==> config.mk <==
export PLATFORM = ihp-sg13g2
export DESIGN_NAME = divider
export DESIGN_NICKNAME = d
export VERILOG_FILES = /design/src/rtl/divider.sv
export SDC_FILE = /design/constraint.sdc
export NUM_CORES = 1
export LEC_CHECK = 0
export BUFFER_PORTS_ARGS = -buffer_cell sg13g2_buf_4
export CORE_MARGIN = 25
export CORE_UTILIZATION = 60
export CTS_CLUSTER_DIAMETER = 80
export DETAILED_ROUTE_END_ITERATION = 16
export PLACE_DENSITY = 0.83
export SYNTH_ARGS = -nofsm -noshare
export SYNTH_HDL_FRONTEND = slang
export SYNTH_SLANG_ARGS = --single-unit
==> constraint.sdc <==
create_clock -name clk -period 4.3 [get_ports clk]
set_input_delay 0.43 -clock clk [delete_from_list [all_inputs] [get_ports clk]]
set_output_delay 0.43 -clock clk [all_outputs]
set_load 0.01 [all_outputs]
==> src/rtl/divider.sv <==
// Iterative 32-cycle restoring divider for MIPS DIV/DIVU (LO = quotient, HI = remainder).
// Optional short path for |a| < |b| is enabled by defining DIV_EARLY_EXIT_EN.
module divider #(
  parameter int WIDTH = 32
) (
  input  logic             clk,
  input  logic             rst,
  input  logic             div_en,
  input  logic             div_signed,
  input  logic             div_cancel,
  input  logic [WIDTH-1:0] a,
  input  logic [WIDTH-1:0] b,
  output logic             div_ready,
  output logic [WIDTH-1:0] quotient,
  output logic [WIDTH-1:0] remainder,
  output logic             div_busy
);

  typedef enum logic [1:0] {
    S_IDLE,
    S_RUN,
    S_DONE
  } state_t;

  localparam logic [5:0] LAST_STEP = 6'(WIDTH - 1);

  state_t           r_state;
  state_t           w_next;

  logic [WIDTH-1:0] r_a;
  logic [WIDTH-1:0] r_divisor;
  logic [WIDTH-1:0] r_q;
  logic [WIDTH-1:0] r_acc;
  logic [WIDTH-1:0] r_quot;
  logic [WIDTH-1:0] r_rem;
  logic             r_signed;
  logic             r_b_neg;
  logic             r_b_zero;
  logic [5:0]       r_cnt;

  logic             w_start;
  logic             w_early;
  logic             w_abort;
  logic             w_last;
  logic [WIDTH-1:0] w_abs_a;
  logic [WIDTH-1:0] w_abs_b;
  logic [WIDTH:0]   w_shift;
  logic [WIDTH:0]   w_trial;
  logic             w_ge;
  logic [WIDTH-1:0] w_acc_next;
  logic [WIDTH-1:0] w_q_next;
  logic             w_neg_q;
  logic             w_neg_r;
  logic [WIDTH-1:0] w_fin_q;
  logic [WIDTH-1:0] w_fin_r;

  assign w_abs_a = (div_signed && a[WIDTH-1]) ? -a : a;
  assign w_abs_b = (div_signed && b[WIDTH-1]) ? -b : b;

  assign w_start = (r_state == S_IDLE) && div_en && !div_cancel;
  assign w_abort = div_cancel || !div_en;
  assign w_last  = (r_state == S_RUN) && (r_cnt == LAST_STEP) && !w_abort;

`ifdef DIV_EARLY_EXIT_EN
  assign w_early = (b != '0) && (w_abs_a < w_abs_b);
`else
  assign w_early = 1'b0;
`endif

  // One restoring step: shift next dividend bit into the partial remainder, keep the
  // subtraction only when it does not borrow.
  assign w_shift    = {r_acc, r_q[WIDTH-1]};
  assign w_trial    = w_shift - {1'b0, r_divisor};
  assign w_ge       = !w_trial[WIDTH];
  assign w_acc_next = w_ge ? w_trial[WIDTH-1:0] : w_shift[WIDTH-1:0];
  assign w_q_next   = {r_q[WIDTH-2:0], w_ge};

  assign w_neg_q = r_signed && (r_a[WIDTH-1] ^ r_b_neg);
  assign w_neg_r = r_signed && r_a[WIDTH-1];
  // Divide-by-zero bypasses sign fix-up so the remainder is the raw dividend.
  assign w_fin_q = r_b_zero ? '1  : (w_neg_q ? -w_q_next   : w_q_next);
  assign w_fin_r = r_b_zero ? r_a : (w_neg_r ? -w_acc_next : w_acc_next);

  always_ff @(posedge clk) begin
    if (rst) begin
      r_state <= S_IDLE;
    end else begin
      r_state <= w_next;
    end
  end

  always_comb begin
    w_next = r_state;
    if (div_cancel) begin
      w_next = S_IDLE;
    end else begin
      case (r_state)
        S_IDLE: begin
          if (w_start) begin
            w_next = w_early ? S_DONE : S_RUN;
          end
        end
        S_RUN: begin
          if (!div_en) begin
            w_next = S_IDLE;
          end else if (r_cnt == LAST_STEP) begin
            w_next = S_DONE;
          end
        end
        S_DONE:  w_next = S_IDLE;
        default: w_next = S_IDLE;
      endcase
    end
  end

  always_comb begin
    div_ready = (r_state == S_DONE);
    div_busy  = (r_state == S_RUN);
  end

  always_ff @(posedge clk) begin
    if (rst) begin
      r_a       <= '0;
      r_divisor <= '0;
      r_q       <= '0;
      r_acc     <= '0;
      r_quot    <= '0;
      r_rem     <= '0;
      r_signed  <= 1'b0;
      r_b_neg   <= 1'b0;
      r_b_zero  <= 1'b0;
      r_cnt     <= '0;
    end else if (w_start) begin
      r_a       <= a;
      r_divisor <= w_abs_b;
      r_q       <= w_abs_a;
      r_acc     <= '0;
      r_signed  <= div_signed;
      r_b_neg   <= b[WIDTH-1];
      r_b_zero  <= (b == '0);
      r_cnt     <= '0;
      if (w_early) begin
        r_quot <= '0;
        r_rem  <= a;
      end
    end else if (r_state == S_RUN) begin
      r_acc <= w_acc_next;
      r_q   <= w_q_next;
      r_cnt <= r_cnt + 6'd1;
      if (w_last) begin
        r_quot <= w_fin_q;
        r_rem  <= w_fin_r;
      end
    end
  end

  assign quotient  = r_quot;
  assign remainder = r_rem;

endmodule

---- Word level (Yosys, flattened, before mapping) ----
Index checks and enable logic that the tools add are counted.
storage, ports and cells
  register bits ........................... 203
  bits in latches ......................... 0
  bits in writable memories ............... 0
  bits in read-only memories .............. 0
  word-level logic and storage cells ...... 63
  memories kept ........................... 0
cells by class
  add/subtract/negate cells ............... 6
  multipliers ............................. 0
  divide/modulo/power cells ............... 0
  magnitude comparators ................... 0
  equality and inequality tests ........... 5
  shifts and indexed selects .............. 0
  muxes and demuxes ....................... 19
  bitwise operators ....................... 2
  reduce and logical (&&, ||, !) cells .... 20
operators with widths
  operator                                                number
  2-to-1 mux 32 bit                                       15
  negator 32 bit                                          4
  subtractor 33 x 32 -> 33 bit                            1
  logical NOT 32 bit                                      1
  logical AND 1 bit                                       8
  adder 6 x 1 -> 6 bit (second input constant)            1
  equality test 6 x 5 -> 1 bit (second input constant)    1
  2-to-1 mux 2 bit                                        3
  logical NOT 1 bit                                       4
  case mux 2 bit (2 select lines)                         1
  OR reduction 2 bit                                      2
  inequality test 3 x 2 -> 1 bit (second input constant)  1
  AND reduction 3 bit                                     1
  equality test 2 x 1 -> 1 bit (second input constant)    1
  equality test 2 bit (second input constant)             1
  logical NOT 2 bit                                       1
  inequality test 2 bit (second input constant)           1
  AND reduction 2 bit                                     1
  nonzero test 2 bit                                      1
  logical OR 1 bit                                        1
  NOT 1 bit                                               1
  XOR 1 bit                                               1

---- Longest topological paths before layout ----
Gate-level depths: netlist (run 1).
  depth after elaboration ................. 8
  depth in mapped cells ................... 26

---- Worst setup path after synthesis (run 1) ----
OpenSTA, ideal clock, no wires.
  path type ............................... reg2reg
  start ................................... register r_divisor[10]
  end ..................................... register r_rem[31], in the netlist remainder[31]
  library setup time ...................... 0.122 ns
  arrival ................................. 3.044 ns
  data required time ...................... 4.178 ns
  slack ................................... 1.134 ns
  cell stages (with the launch flop) ...... 25
  path buffers ............................ 8
  cells stage by stage .................... dfrbpq_1 buf_16 nand2b_2 buf_8 a221oi_1 o21ai_1 buf_4 a221oi_1 buf_2 and3_2 a21o_2 buf_16 mux2_2 and3_2 buf_8 nand4_1 nor4_2 and4_1 buf_8 nand4_1 buf_4 or4_1 and4_1 nor3_2 a21oi_2
between the ends
  longest elaborated chain between the ends .. 8
ends and longest elaborated chain
  item                               line  text
  from (decl)                        31    logic [WIDTH-1:0] r_divisor;
  from (signal assigned)             135   r_divisor <= w_abs_b;
  subtractor 33 x 32 -> 33 bit *     73    assign w_trial = w_shift - {1'b0, r_divisor};
  2-to-1 mux 32 bit *                75    assign w_acc_next = w_ge ? w_trial[WIDTH-1:0] : w_shift[WIDTH-1:0];
  negator 32 bit                     82    assign w_fin_r = r_b_zero ? r_a : (w_neg_r ? -w_acc_next : w_acc_next);
  2-to-1 mux 32 bit * (2 in series)  82
  2-to-1 mux 32 bit *                150   if (w_last) begin
  2-to-1 mux 32 bit *                146   end else if (r_state == S_RUN) begin
  2-to-1 mux 32 bit *                133   end else if (w_start) begin
  to (signal assigned)               152   r_rem <= w_fin_r;
  to (decl)                          35    logic [WIDTH-1:0] r_rem;
Every way passes the cells marked *; elsewhere a longest branch is shown, timed or not. The select of a mux whose other input is x is not followed.
A chain may end at the register's enable or synchronous reset.

---- Final worst setup path (run 1) ----
  start ................................... register r_divisor[6]
  end ..................................... register r_rem[31], in the netlist remainder[31]
The elaborated chain is that of the path after synthesis.

==> run metrics, run 1 <==
timing-limited maximum frequency=253 MHz; critical register-to-register path startpoint=r_divisor[6]; power share of the clock group=31.7%; combinational cell fraction of total power=17.3%; Placement Rows=57; crit-path max cell delay=0.32 ns; WS Path Type=reg2reg; net switching power=0.00118 W; largest net degree at the start of global routing=9; area growth from synthesis to final layout=11.7%; count of inserted tapcells=0; vias after detailed routing=14800; insertion delay to the later sink of the worst-skew pair=0.31 ns; reported max-cap violation count=0; Clk Tree Root Cell=buf_8; Most common cell on crit path=and4_1; maximum resistive drop on vdd=0.00492 V; I/O pins=135; Mapped Area=0.0282 sq mm; Final period util=91.9%; hold violation total from the final report=0; CTS Buffer Depth=3; fraction of final layout cells with drive strength greater than 1=9.16%; initial antenna violation count=0; startpoint of the lowest-slack hold path=rst; routability cong.=0.537; Die Footprint=0.0713 sq mm; wire per inst=25.5 um; vias in the first global route=14200; Pint=0.00406 W; Antenna Cells=0; htree depth=2; number of nets still failing antenna checks after routing=0; sequential group share of total power=51.0%; top fanout value on the critical path=8; area leader, netlist=dfrbpq_1; flop and latch count out of synthesis=203; Critical R2R Capture=remainder[31]; fraction of post-synthesis cell area in the top cell type by area=35.2%; count of TritonRoute iterations in the first routing pass=5; final setup skew=0.00760 ns; leakage dissipation=1120 nW; hold buffer count at CTS=0; cell with the most instances after synthesis=nand2_1; setup repair after global routing missed its margin=no; initial core utilization=60.5%; wire length of the first global-routing pass=94800 um; mean instance size in the synthesized netlist=13.3 sq um; switching portion of total power=22.5%; clock slew at reported path FFs=0.03 ns; end point of the most critical hold path=r_signed; worst slew margin relative to its limit=74.0%; total congestion overflow after global routing=0; critical path, cell by cell=nand2b_1 > and4_1 > a221oi_1 > or2_1 > nand3_1 > a21o_2 > o21ai_1 > nand2_1 > buf_1 > mux2_2 > a221oi_1 > and4_1 > nand4_1 > or4_1 > and4_1 > nor3_2 > a21oi_2; status=finished clean; Num CTS Buffers=32; routed length on Metal4=3370 um; hold path cells=2; Cell variety after synth=46; initial DRC count=973; crit path DAT=4.14 ns; pins over their fanout limit=0; die span in y=267 um; area of the core region=0.0466 sq mm; post-route minimum period=3.95 ns; die extent in x=267 um; Pwr per Cell Area=166 mW/mm^2; class of the worst hold path=in2reg; required time of the critical path=4.48 ns; Final TNS setup=0 ns; Placed Area=0.0300 sq mm; endpoint type of the worst setup path=flip-flop; dominant register cell in the synthesized netlist=dfrbpq_1; detailed-route DRC error count=0; Total Routing Usage GR=10.9%; wire length on Metal2=31800 um; total number of yosys warnings=1; Final Cell Area=0.0315 sq mm; slew of the pin with the lowest slew margin=0.651 ns; # port buffers=134; sequential area share after synthesis=35.2%; number of nets in the layout=2433; CP Launch Type=flip-flop; detailed-route vias per instance=6.24; Reg2Reg Setup Slack=0.35 ns; TritonCTS clock tree=done; fin. max-slew vios=0; clock tree sinks=203; worst reg-to-reg path cell count=17; most instantiated cells after synthesis=275 x nand2_1, 268 x nor2_1, 225 x a21oi_1; DP HPWL=48900 um; leading cell types by total area after synthesis=dfrbpq_1 35%, a21oi_1 7.2%, nand2_1 7.1%; cell at the slowest stage of the critical path=nand2_1; WL final=60400 um; number of standard cells after synthesis=2116; routed wire length on Metal3=25200 um; Setup Viol. Count Final=0
==> cell type report <==
type | instances | area (sq um)
Multi-Input combinational cell | 1578 | 15200
Fill cell | 2319 | 15100
Clock inverter | 3 | 20.0
Clock buffer | 35 | 1460
Tie cell | 203 | 1470
Inverter | 61 | 347
Timing Repair Buffer | 285 | 3040
Sequential cell | 203 | 9940
==> stage by stage <==
| stage | total power, W | hold slack [ns] | cells | utilization (%) | setup WS, ns |
|---|---|---|---|---|---|
| global route | 0.00541 | 0.265 | 2368 | 67.6 | 0.0316 |
| global placement | 0.00355 | 0.283 | 2328 | 64.4 | 0.564 |
| detailed placement | 0.00358 | 0.290 | 2328 | 64.4 | 0.309 |
| finish | 0.00524 | 0.285 | 2368 | 67.6 | 0.349 |
| floorplan | 0.00345 | 0.273 | 2318 | - | 1.13 |
| CTS | 0.00523 | 0.266 | 2366 | 67.6 | 0.296 |
==> how the worst max path moves through the flow <==
stage / from / to / slack [ns]
final: r_divisor[6] / remainder[31] / 0.35
after detailed placement: r_divisor[0] / remainder[31] / 0.31
after CTS: r_divisor[0] / remainder[31] / 0.30
after global routing: r_divisor[26] / remainder[31] / 0.03
after global placement: r_divisor[0] / remainder[31] / 0.56
after floorplan: r_divisor[10] / remainder[31] / 1.13
==> kinds of logic (layout without fill, tap and decap cells) <==
logic type	Yosys count	after routing	synth area share [%]
AOI/OAI and AO/OA	443	443	15.0
other	1	203	0.0257
buffers and inverters	334	384	10.8
xor gates and xnor gates	177	177	9.10
and+or+nand+nor	937	937	28.5
DFF	203	203	35.2
muxes	21	21	1.39
==> state kept, by name, summed over array words and instances (netlist names) <==
name	cells
quotient	32
r_divisor	32
r_state	2
r_a	32
r_signed	1
r_acc	32
r_b_zero	1
remainder	32
r_q	32
r_cnt	6
r_b_neg	1
==> power by group through the flow <==
stage,logic (W),clock network [W],registers [W]
floorplan,0.000787,0,0.00266
global placement,0.000856,0,0.00270
detailed placement,0.000883,0,0.00270
CTS,0.000889,0.00167,0.00268
global route,0.000997,0.00174,0.00268
finish,0.000907,0.00166,0.00268
==> worst max-delay path: cells and delay by family, from the launching register on <==
kind | cells | cell delay (ns)
AOI/OAI and AO/OA | 5 | 1.09
DFF | 1 | 0.23
muxes | 1 | 0.18
buffers and inverters | 1 | 0.21
and+or+nand+nor | 10 | 2.11
==> cells in the final DEF (no fill, tap or decap), drive strengths merged <==
master,instances
or4,11
xor2,63
a21oi,228
a22oi,13
a221oi,25
o21ai,165
and4,11
nor4,29
inv,64
xnor2,114
nand3b,8
tiehi,203
nand4,27
buf,320
nand3,42
or2,21
dfrbpq,203
mux2,21
nor2,269
and3,18
nand2,275
nor2b,31
and2,33
a21o,12
or3,13
nor3,96
nand2b,53
==> metal layers <==
metal / GRT usage, % / vias to the layer above / part of all wire, %
Metal1: - / 7421 / -
Metal2: 28.5 / 6783 / 53
Metal3: 16.0 / 558 / 42
Metal4: 0.340 / 11 / 5.6
Metal5: 0 / - / 0.13
==> repair_timing <==
action | CTS | global route
resized for setup | 0 | 1
endpoints found under the setup margin | 0 | 1
setup buffers | 0 | 2
Power figures use the tool's default switching activity.
==> run 2: changes to the inputs <==
--- a/config.mk
+++ b/config.mk
@@ -5,7 +5,7 @@
 export SDC_FILE = /design/constraint.sdc
 export NUM_CORES = 1
 export LEC_CHECK = 0
-export BUFFER_PORTS_ARGS = -buffer_cell sg13g2_buf_4
+export BUFFER_PORTS_ARGS = -buffer_cell sg13g2_buf_2
 export CORE_MARGIN = 25
 export CORE_UTILIZATION = 60
 export CTS_CLUSTER_DIAMETER = 80
==> run 2 against run 1 <==
  * Cell count about the same
  * First-iteration DRC count up 12%
  * Core utilization down 1.4 points
  * Clock power up 4%
  * Critical path depth up 1
  * Cell area down 2.1%
  * Sequential power about the same
==> run metrics, run 2 (synthesis results as in run 1) <==
DP HPWL=49400 um (was 48900 um); required time of the critical path=4.48 ns (about the same); I/O pins=135 (unchanged); WS Path Type=reg2reg (unchanged); global-route Metal4 utilization=0.764% (was 0.340%); WL final=60900 um (was 60400 um); Metal2 Resource Use GR=28.3% (was 28.5%); detailed-route DRC error count=0 (unchanged); Final TNS setup=0 ns (unchanged); slew of the pin with the lowest slew margin=0.588 ns (was 0.651 ns); leakage dissipation=1130 nW (was 1120 nW); count of TritonRoute iterations in the first routing pass=5 (unchanged); clock tree sinks=203 (unchanged); count of inserted tapcells=0 (unchanged); busiest layer in global routing=Metal2 (unchanged); Die Footprint=0.0713 sq mm (unchanged); wire length of the first global-routing pass=95000 um (was 94800 um); Placed Area=0.0293 sq mm (was 0.0300 sq mm); status=finished clean (unchanged); total congestion overflow after global routing=0 (unchanged); leading cell types in the layout, fill and taps excluded=275 x nand2_1, 268 x nor2_1, 225 x a21oi_1 (was 275 x nand2_1, 268 x nor2_1, 224 x a21oi_1); largest net degree at the start of global routing=9 (unchanged); Setup Viol. Count Final=0 (unchanged); fin. max-slew vios=0 (unchanged); pins over their fanout limit=0 (unchanged); sequential group share of total power=50.5% (was 51.0%); Antenna Cells=0 (unchanged); Num CTS Buffers=33 (was 32); Metal3 track utilization from global routing=16.0% (about the same); area of the multi-input gates=0.0152 sq mm (about the same); area of the core region=0.0466 sq mm (unchanged); maximum resistive drop on vdd=0.00987 V (was 0.00492 V); fraction of final layout cells with drive strength greater than 1=9.08% (was 9.16%); Gates resized, CTS repair=0 (unchanged); hold buffer count at CTS=0 (unchanged); most frequent standard cell in the layout excluding fill and tap cells=nand2_1 (unchanged); Pwr per Cell Area=172 mW/mm^2 (was 166 mW/mm^2); routability cong.=0.536 (was 0.537); top fanout value on the critical path=8 (unchanged); class of the worst hold path=reg2reg (was in2reg); initial antenna violation count=0 (unchanged); htree depth=2 (unchanged); vias in the first global route=14300 (was 14200); number of filler instances in the final layout=2418 (was 2319); CTS Buffer Depth=3 (unchanged); Pint=0.00410 W (was 0.00406 W); number of nets in the layout=2435 (was 2433); timing-limited maximum frequency=251 MHz (was 253 MHz); number of nets still failing antenna checks after routing=0 (unchanged); initial core utilization=60.5% (unchanged); # port buffers=134 (unchanged); Clk Tree Root Cell=buf_8 (unchanged); detailed-route vias per instance=6.20 (was 6.24); endpoint type of the worst setup path=flip-flop (unchanged); Total Routing Usage GR=10.9% (about the same); net switching power=0.00120 W (was 0.00118 W); setup repair after global routing missed its margin=no (unchanged); vias after detailed routing=14700 (was 14800); Placement Rows=57 (unchanged); post-route minimum period=3.98 ns (was 3.95 ns); power share of the clock group=32.6% (was 31.7%); clock slew at reported path FFs=0.03 ns (about the same); switching portion of total power=22.6% (was 22.5%); combinational cell fraction of total power=16.9% (was 17.3%); wire per inst=25.7 um (was 25.5 um); post-CTS repair timing setup buffer count=0 (unchanged); Final period util=92.7% (was 91.9%); Final Cell Area=0.0309 sq mm (was 0.0315 sq mm); insertion delay to the later sink of the worst-skew pair=0.32 ns (was 0.31 ns); worst slew margin relative to its limit=76.5% (was 74.0%); hold violation total from the final report=0 (unchanged); CP Launch Type=flip-flop (unchanged); area taken by flip-flops and latches=0.00994 sq mm (unchanged); TritonCTS clock tree=done (unchanged); die extent in x=267 um (unchanged); reported max-cap violation count=0 (unchanged); crit path DAT=4.16 ns (was 4.14 ns); initial DRC count=1090 (was 973); die span in y=267 um (unchanged); area growth from synthesis to final layout=9.28% (was 11.7%); final setup skew=0.0122 ns (was 0.00760 ns)
==> run 2: cell count changes in the layout (fill, tap and decap cells not counted), moves of 2 or more <==
cell / previous run / this run
inv_2: 4 / 2
buf_2: 2 / 134
buf_4: 134 / 0
buf_1: 149 / 152
==> run 2: power by group through the flow <==
stage / registers (W) / clock network (W) / logic [W]
after detailed placement: 0.00270 / 0 / 0.000868
after floorplan: 0.00266 / 0 / 0.000787
final: 0.00268 / 0.00173 / 0.000894
after global routing: 0.00268 / 0.00180 / 0.000984
after global placement: 0.00270 / 0 / 0.000845
after CTS: 0.00268 / 0.00174 / 0.000874
==> run 2: per-layer routing <==
layer | vias up | routed length (um)
Metal1 | 7427 | -
Metal2 | 6650 | 31300
Metal3 | 593 | 25300
Metal4 | 8 | 4300
Metal5 | - | 57
==> run 2: area by class of cell <==
| class | instances | share of cell area [%] |
|---|---|---|
| Sequential cell | 203 | 32.2 |
| Clock inverter | 1 | 0.0353 |
| Timing Repair Buffer | 286 | 7.51 |
| Multi-Input combinational cell | 1578 | 49.4 |
| Inverter | 61 | 1.12 |
| Tie cell | 203 | 4.77 |
| Clock buffer | 37 | 4.95 |
==> run 2: critical path, stage by stage, from the launching register on <==
cell and delay [ns]:
dfrbpq_1 0.23, nand2b_2 0.17, a221oi_1 0.24, o21ai_1 0.18
a221oi_1 0.33, and3_2 0.23, a21o_2 0.14, buf_1 0.19
buf_1 0.21, nor4_1 0.12, nor4_2 0.19, nand4_1 0.24
nor4_2 0.32, and4_1 0.32, nand4_1 0.23, or4_1 0.23
and4_1 0.11, nor3_2 0.10, a21oi_2 0.07
==> run 2: per-stage QoR <==
stage | std cells | power (W) | utilization, % | hold slack, ns | worst slack, ns
floorplan | 2318 | 0.00345 | - | 0.273 | 1.13
global placement | 2331 | 0.00354 | 62.9 | 0.282 | 0.594
detailed placement | 2331 | 0.00357 | 62.9 | 0.289 | 0.428
CTS | 2369 | 0.00529 | 66.2 | 0.285 | 0.405
global route | 2369 | 0.00547 | 66.2 | 0.287 | 0.0400
finish | 2369 | 0.00530 | 66.2 | 0.299 | 0.316
==> run 2: worst paths after layout <==
path                                     from             to  slack, ns  depth (start not counted)
worst min register to register   remainder[0]   remainder[0]       0.30                          2
worst max-delay path            r_divisor[10]  remainder[31]       0.32                         18
worst max register to register  r_divisor[10]  remainder[31]       0.32                         18
worst min-delay path             remainder[0]   remainder[0]       0.30                          2
==> run 3: changes to the inputs <==
--- a/config.mk
+++ b/config.mk
@@ -6,11 +6,13 @@
 export NUM_CORES = 1
 export LEC_CHECK = 0
 export BUFFER_PORTS_ARGS = -buffer_cell sg13g2_buf_2
-export CORE_MARGIN = 25
+export CORE_ASPECT_RATIO = 1.1
+export CORE_MARGIN = 22
 export CORE_UTILIZATION = 60
 export CTS_CLUSTER_DIAMETER = 80
 export DETAILED_ROUTE_END_ITERATION = 16
 export PLACE_DENSITY = 0.83
+export SETUP_SLACK_MARGIN = 0.15
 export SYNTH_ARGS = -nofsm -noshare
 export SYNTH_HDL_FRONTEND = slang
 export SYNTH_SLANG_ARGS = --single-unit
==> run 3 against run 2 <==
  * Global-route usage up 0.44 points
  * Core utilization down 0.16 points
  * Sequential share of layout area about the same
  * Critical path depth up 1
  * Via count up 0.31%
  * Critical path type unchanged
  * Critical endpoint unchanged
  * Largest cell class unchanged
  * Highest routed layer is now Metal4
==> run metrics, run 3 (synthesis results as in run 1) <==
status=finished clean (unchanged); die extent in x=251 um (was 267 um); Die Footprint=0.0681 sq mm (was 0.0713 sq mm); crit path DAT=4.13 ns (was 4.16 ns); required time of the critical path=4.48 ns (about the same); routed length on Metal4=3400 um (was 4300 um); maximum resistive drop on vdd=0.00424 V (was 0.00987 V); Final TNS setup=0 ns (unchanged); count of inserted tapcells=0 (unchanged); number of nets still failing antenna checks after routing=0 (unchanged); detailed-route DRC error count=0 (unchanged); worst path setup slack after routing=0.352 ns (was 0.316 ns); Final period util=91.8% (was 92.7%); wire length of the first global-routing pass=92200 um (was 95000 um); final setup skew=0.0125 ns (was 0.0122 ns); total congestion overflow after global routing=0 (unchanged); Final Hold Slack=0.296 ns (was 0.299 ns); slew of the pin with the lowest slew margin=0.642 ns (was 0.588 ns); initial DRC count=870 (was 1090); I/O pins=135 (unchanged); die span in y=272 um (was 267 um); routability cong.=0.539 (was 0.536); clock tree sinks=203 (unchanged); endpoint type of the worst setup path=flip-flop (unchanged); detailed-route vias per instance=6.18 (was 6.20); Antenna Cells=0 (unchanged); Pwr per Cell Area=170 mW/mm^2 (was 172 mW/mm^2); count of TritonRoute iterations in the first routing pass=5 (unchanged); htree depth=2 (unchanged); WS Path Type=reg2reg (unchanged); reported max-cap violation count=0 (unchanged); TritonCTS clock tree=done (unchanged); routed wire length on Metal3=25700 um (was 25300 um); Clk Tree Root Cell=buf_8 (unchanged); pins over their fanout limit=0 (unchanged); initial antenna violation count=0 (unchanged); CP Launch Type=flip-flop (unchanged); class of the worst hold path=reg2reg (unchanged); vias after detailed routing=14700 (about the same); largest net degree at the start of global routing=9 (unchanged); number of nets in the layout=2446 (was 2435); insertion delay to the later sink of the worst-skew pair=0.31 ns (was 0.32 ns); initial core utilization=60.3% (was 60.5%); most frequent standard cell in the layout excluding fill and tap cells=nand2_1 (unchanged); timing-limited maximum frequency=253 MHz (was 251 MHz); post-route minimum period=3.95 ns (was 3.98 ns); area growth from synthesis to final layout=9.41% (was 9.28%); worst slew margin relative to its limit=74.4% (was 76.5%); wire length on Metal2=30600 um (was 31300 um); Setup Viol. Count Final=0 (unchanged); hold buffer count at CTS=0 (unchanged); fraction of final layout cells with drive strength greater than 1=9.11% (was 9.08%); top fanout value on the critical path=8 (unchanged); Total Routing Usage GR=11.4% (was 10.9%); # port buffers=134 (unchanged); fin util=66.0% (was 66.2%); leading cell types in the layout, fill and taps excluded=274 x nand2_1, 268 x nor2_1, 224 x a21oi_1 (was 275 x nand2_1, 268 x nor2_1, 225 x a21oi_1); CTS Buffer Depth=3 (unchanged); hold violation total from the final report=0 (unchanged); Placement Rows=60 (was 57); area of the core region=0.0468 sq mm (was 0.0466 sq mm); WL final=59800 um (was 60900 um); setup repair after global routing missed its margin=no (unchanged); fin. max-slew vios=0 (unchanged); Num CTS Buffers=32 (was 33); leakage dissipation=1150 nW (was 1130 nW); DP HPWL=47800 um (was 49400 um); wire per inst=25.1 um (was 25.7 um); worst slack at placement=0.383 ns (was 0.428 ns); clock slew at reported path FFs=0.03 ns (about the same); vias in the first global route=14100 (was 14300)
run 3: changes by cell type in the layout (fill, tap and decap cells not counted):
cell     previous run  this run
inv_2               2         4
a21oi_1           225       224
nand2_1           275       274
buf_2             134       135
inv_4               3         2
buf_8               7         6
buf_16             30        29
nand2_2             0         1
buf_1             152       163
a21oi_2             3         4
inv_1              57        58
run 3: timing repair:
| action | in CTS | in global routing |
|---|---|---|
| endpoints found under the setup margin | 0 | 7 |
| gates resized for setup | 0 | 2 |
| setup buffers | 0 | 6 |
run 3: critical path, cell delays in order, from the launching register on:
cell and delay (ns):
dfrbpq_1 0.28, nand2b_2 0.13, a221oi_1 0.26, o21ai_1 0.19, a221oi_1 0.17, buf_2 0.13
and3_2 0.16, a21o_2 0.14, buf_1 0.22, buf_1 0.20, nor4_1 0.09, nor4_2 0.18
nand4_1 0.22, nor4_2 0.31, and4_1 0.34, nand4_1 0.28, or4_1 0.24, and4_1 0.12
nor3_2 0.10, a21oi_2 0.07
run 3: metrics by stage:
step           instances  power, W  cell area (sq um)
4_1_cts             2375   0.00522              30800
5_1_grt             2381   0.00541              30900
3_3_place_gp        2337   0.00355              29400
2_1_floorplan       2318   0.00345              29700
6_report            2381   0.00525              30900
3_5_place_dp        2337   0.00357              29400
run 3: area by class of cell:
class                      count  area, sq um
sequential                   203         9940
timing repair buffer         298         2410
multi-input combinational   1578        15200
fill                        2338        15900
clock buffer                  35         1460
tie                          203         1470
inverter                      61          347
clock inverter                 3         20.0
run 3: where the power goes:
group / switching (W) / internal, W
Clock: 0.000581 / 0.00108
Combinational: 0.000566 / 0.000345
Sequential: 0.0000463 / 0.00263
Total: 0.00119 / 0.00405
run 3: final timing paths:
kind,start,endpoint,slack (ns),cells after the start
max,r_acc[9],remainder[31],0.35,19
min,r_a[6],r_a[6],0.30,2
max reg2reg,r_acc[9],remainder[31],0.35,19
min reg2reg,r_a[6],r_a[6],0.30,2
run 3: metal layers:
| layer | vias to the layer above | track usage [%] | share of wire (%) |
|---|---|---|---|
| Metal1 | 7463 | - | - |
| Metal2 | 6654 | 29.1 | 51 |
| Metal3 | 607 | 17.4 | 43 |
| Metal4 | 0 | 0.336 | 5.7 |
| Metal5 | - | 0 | 0 |
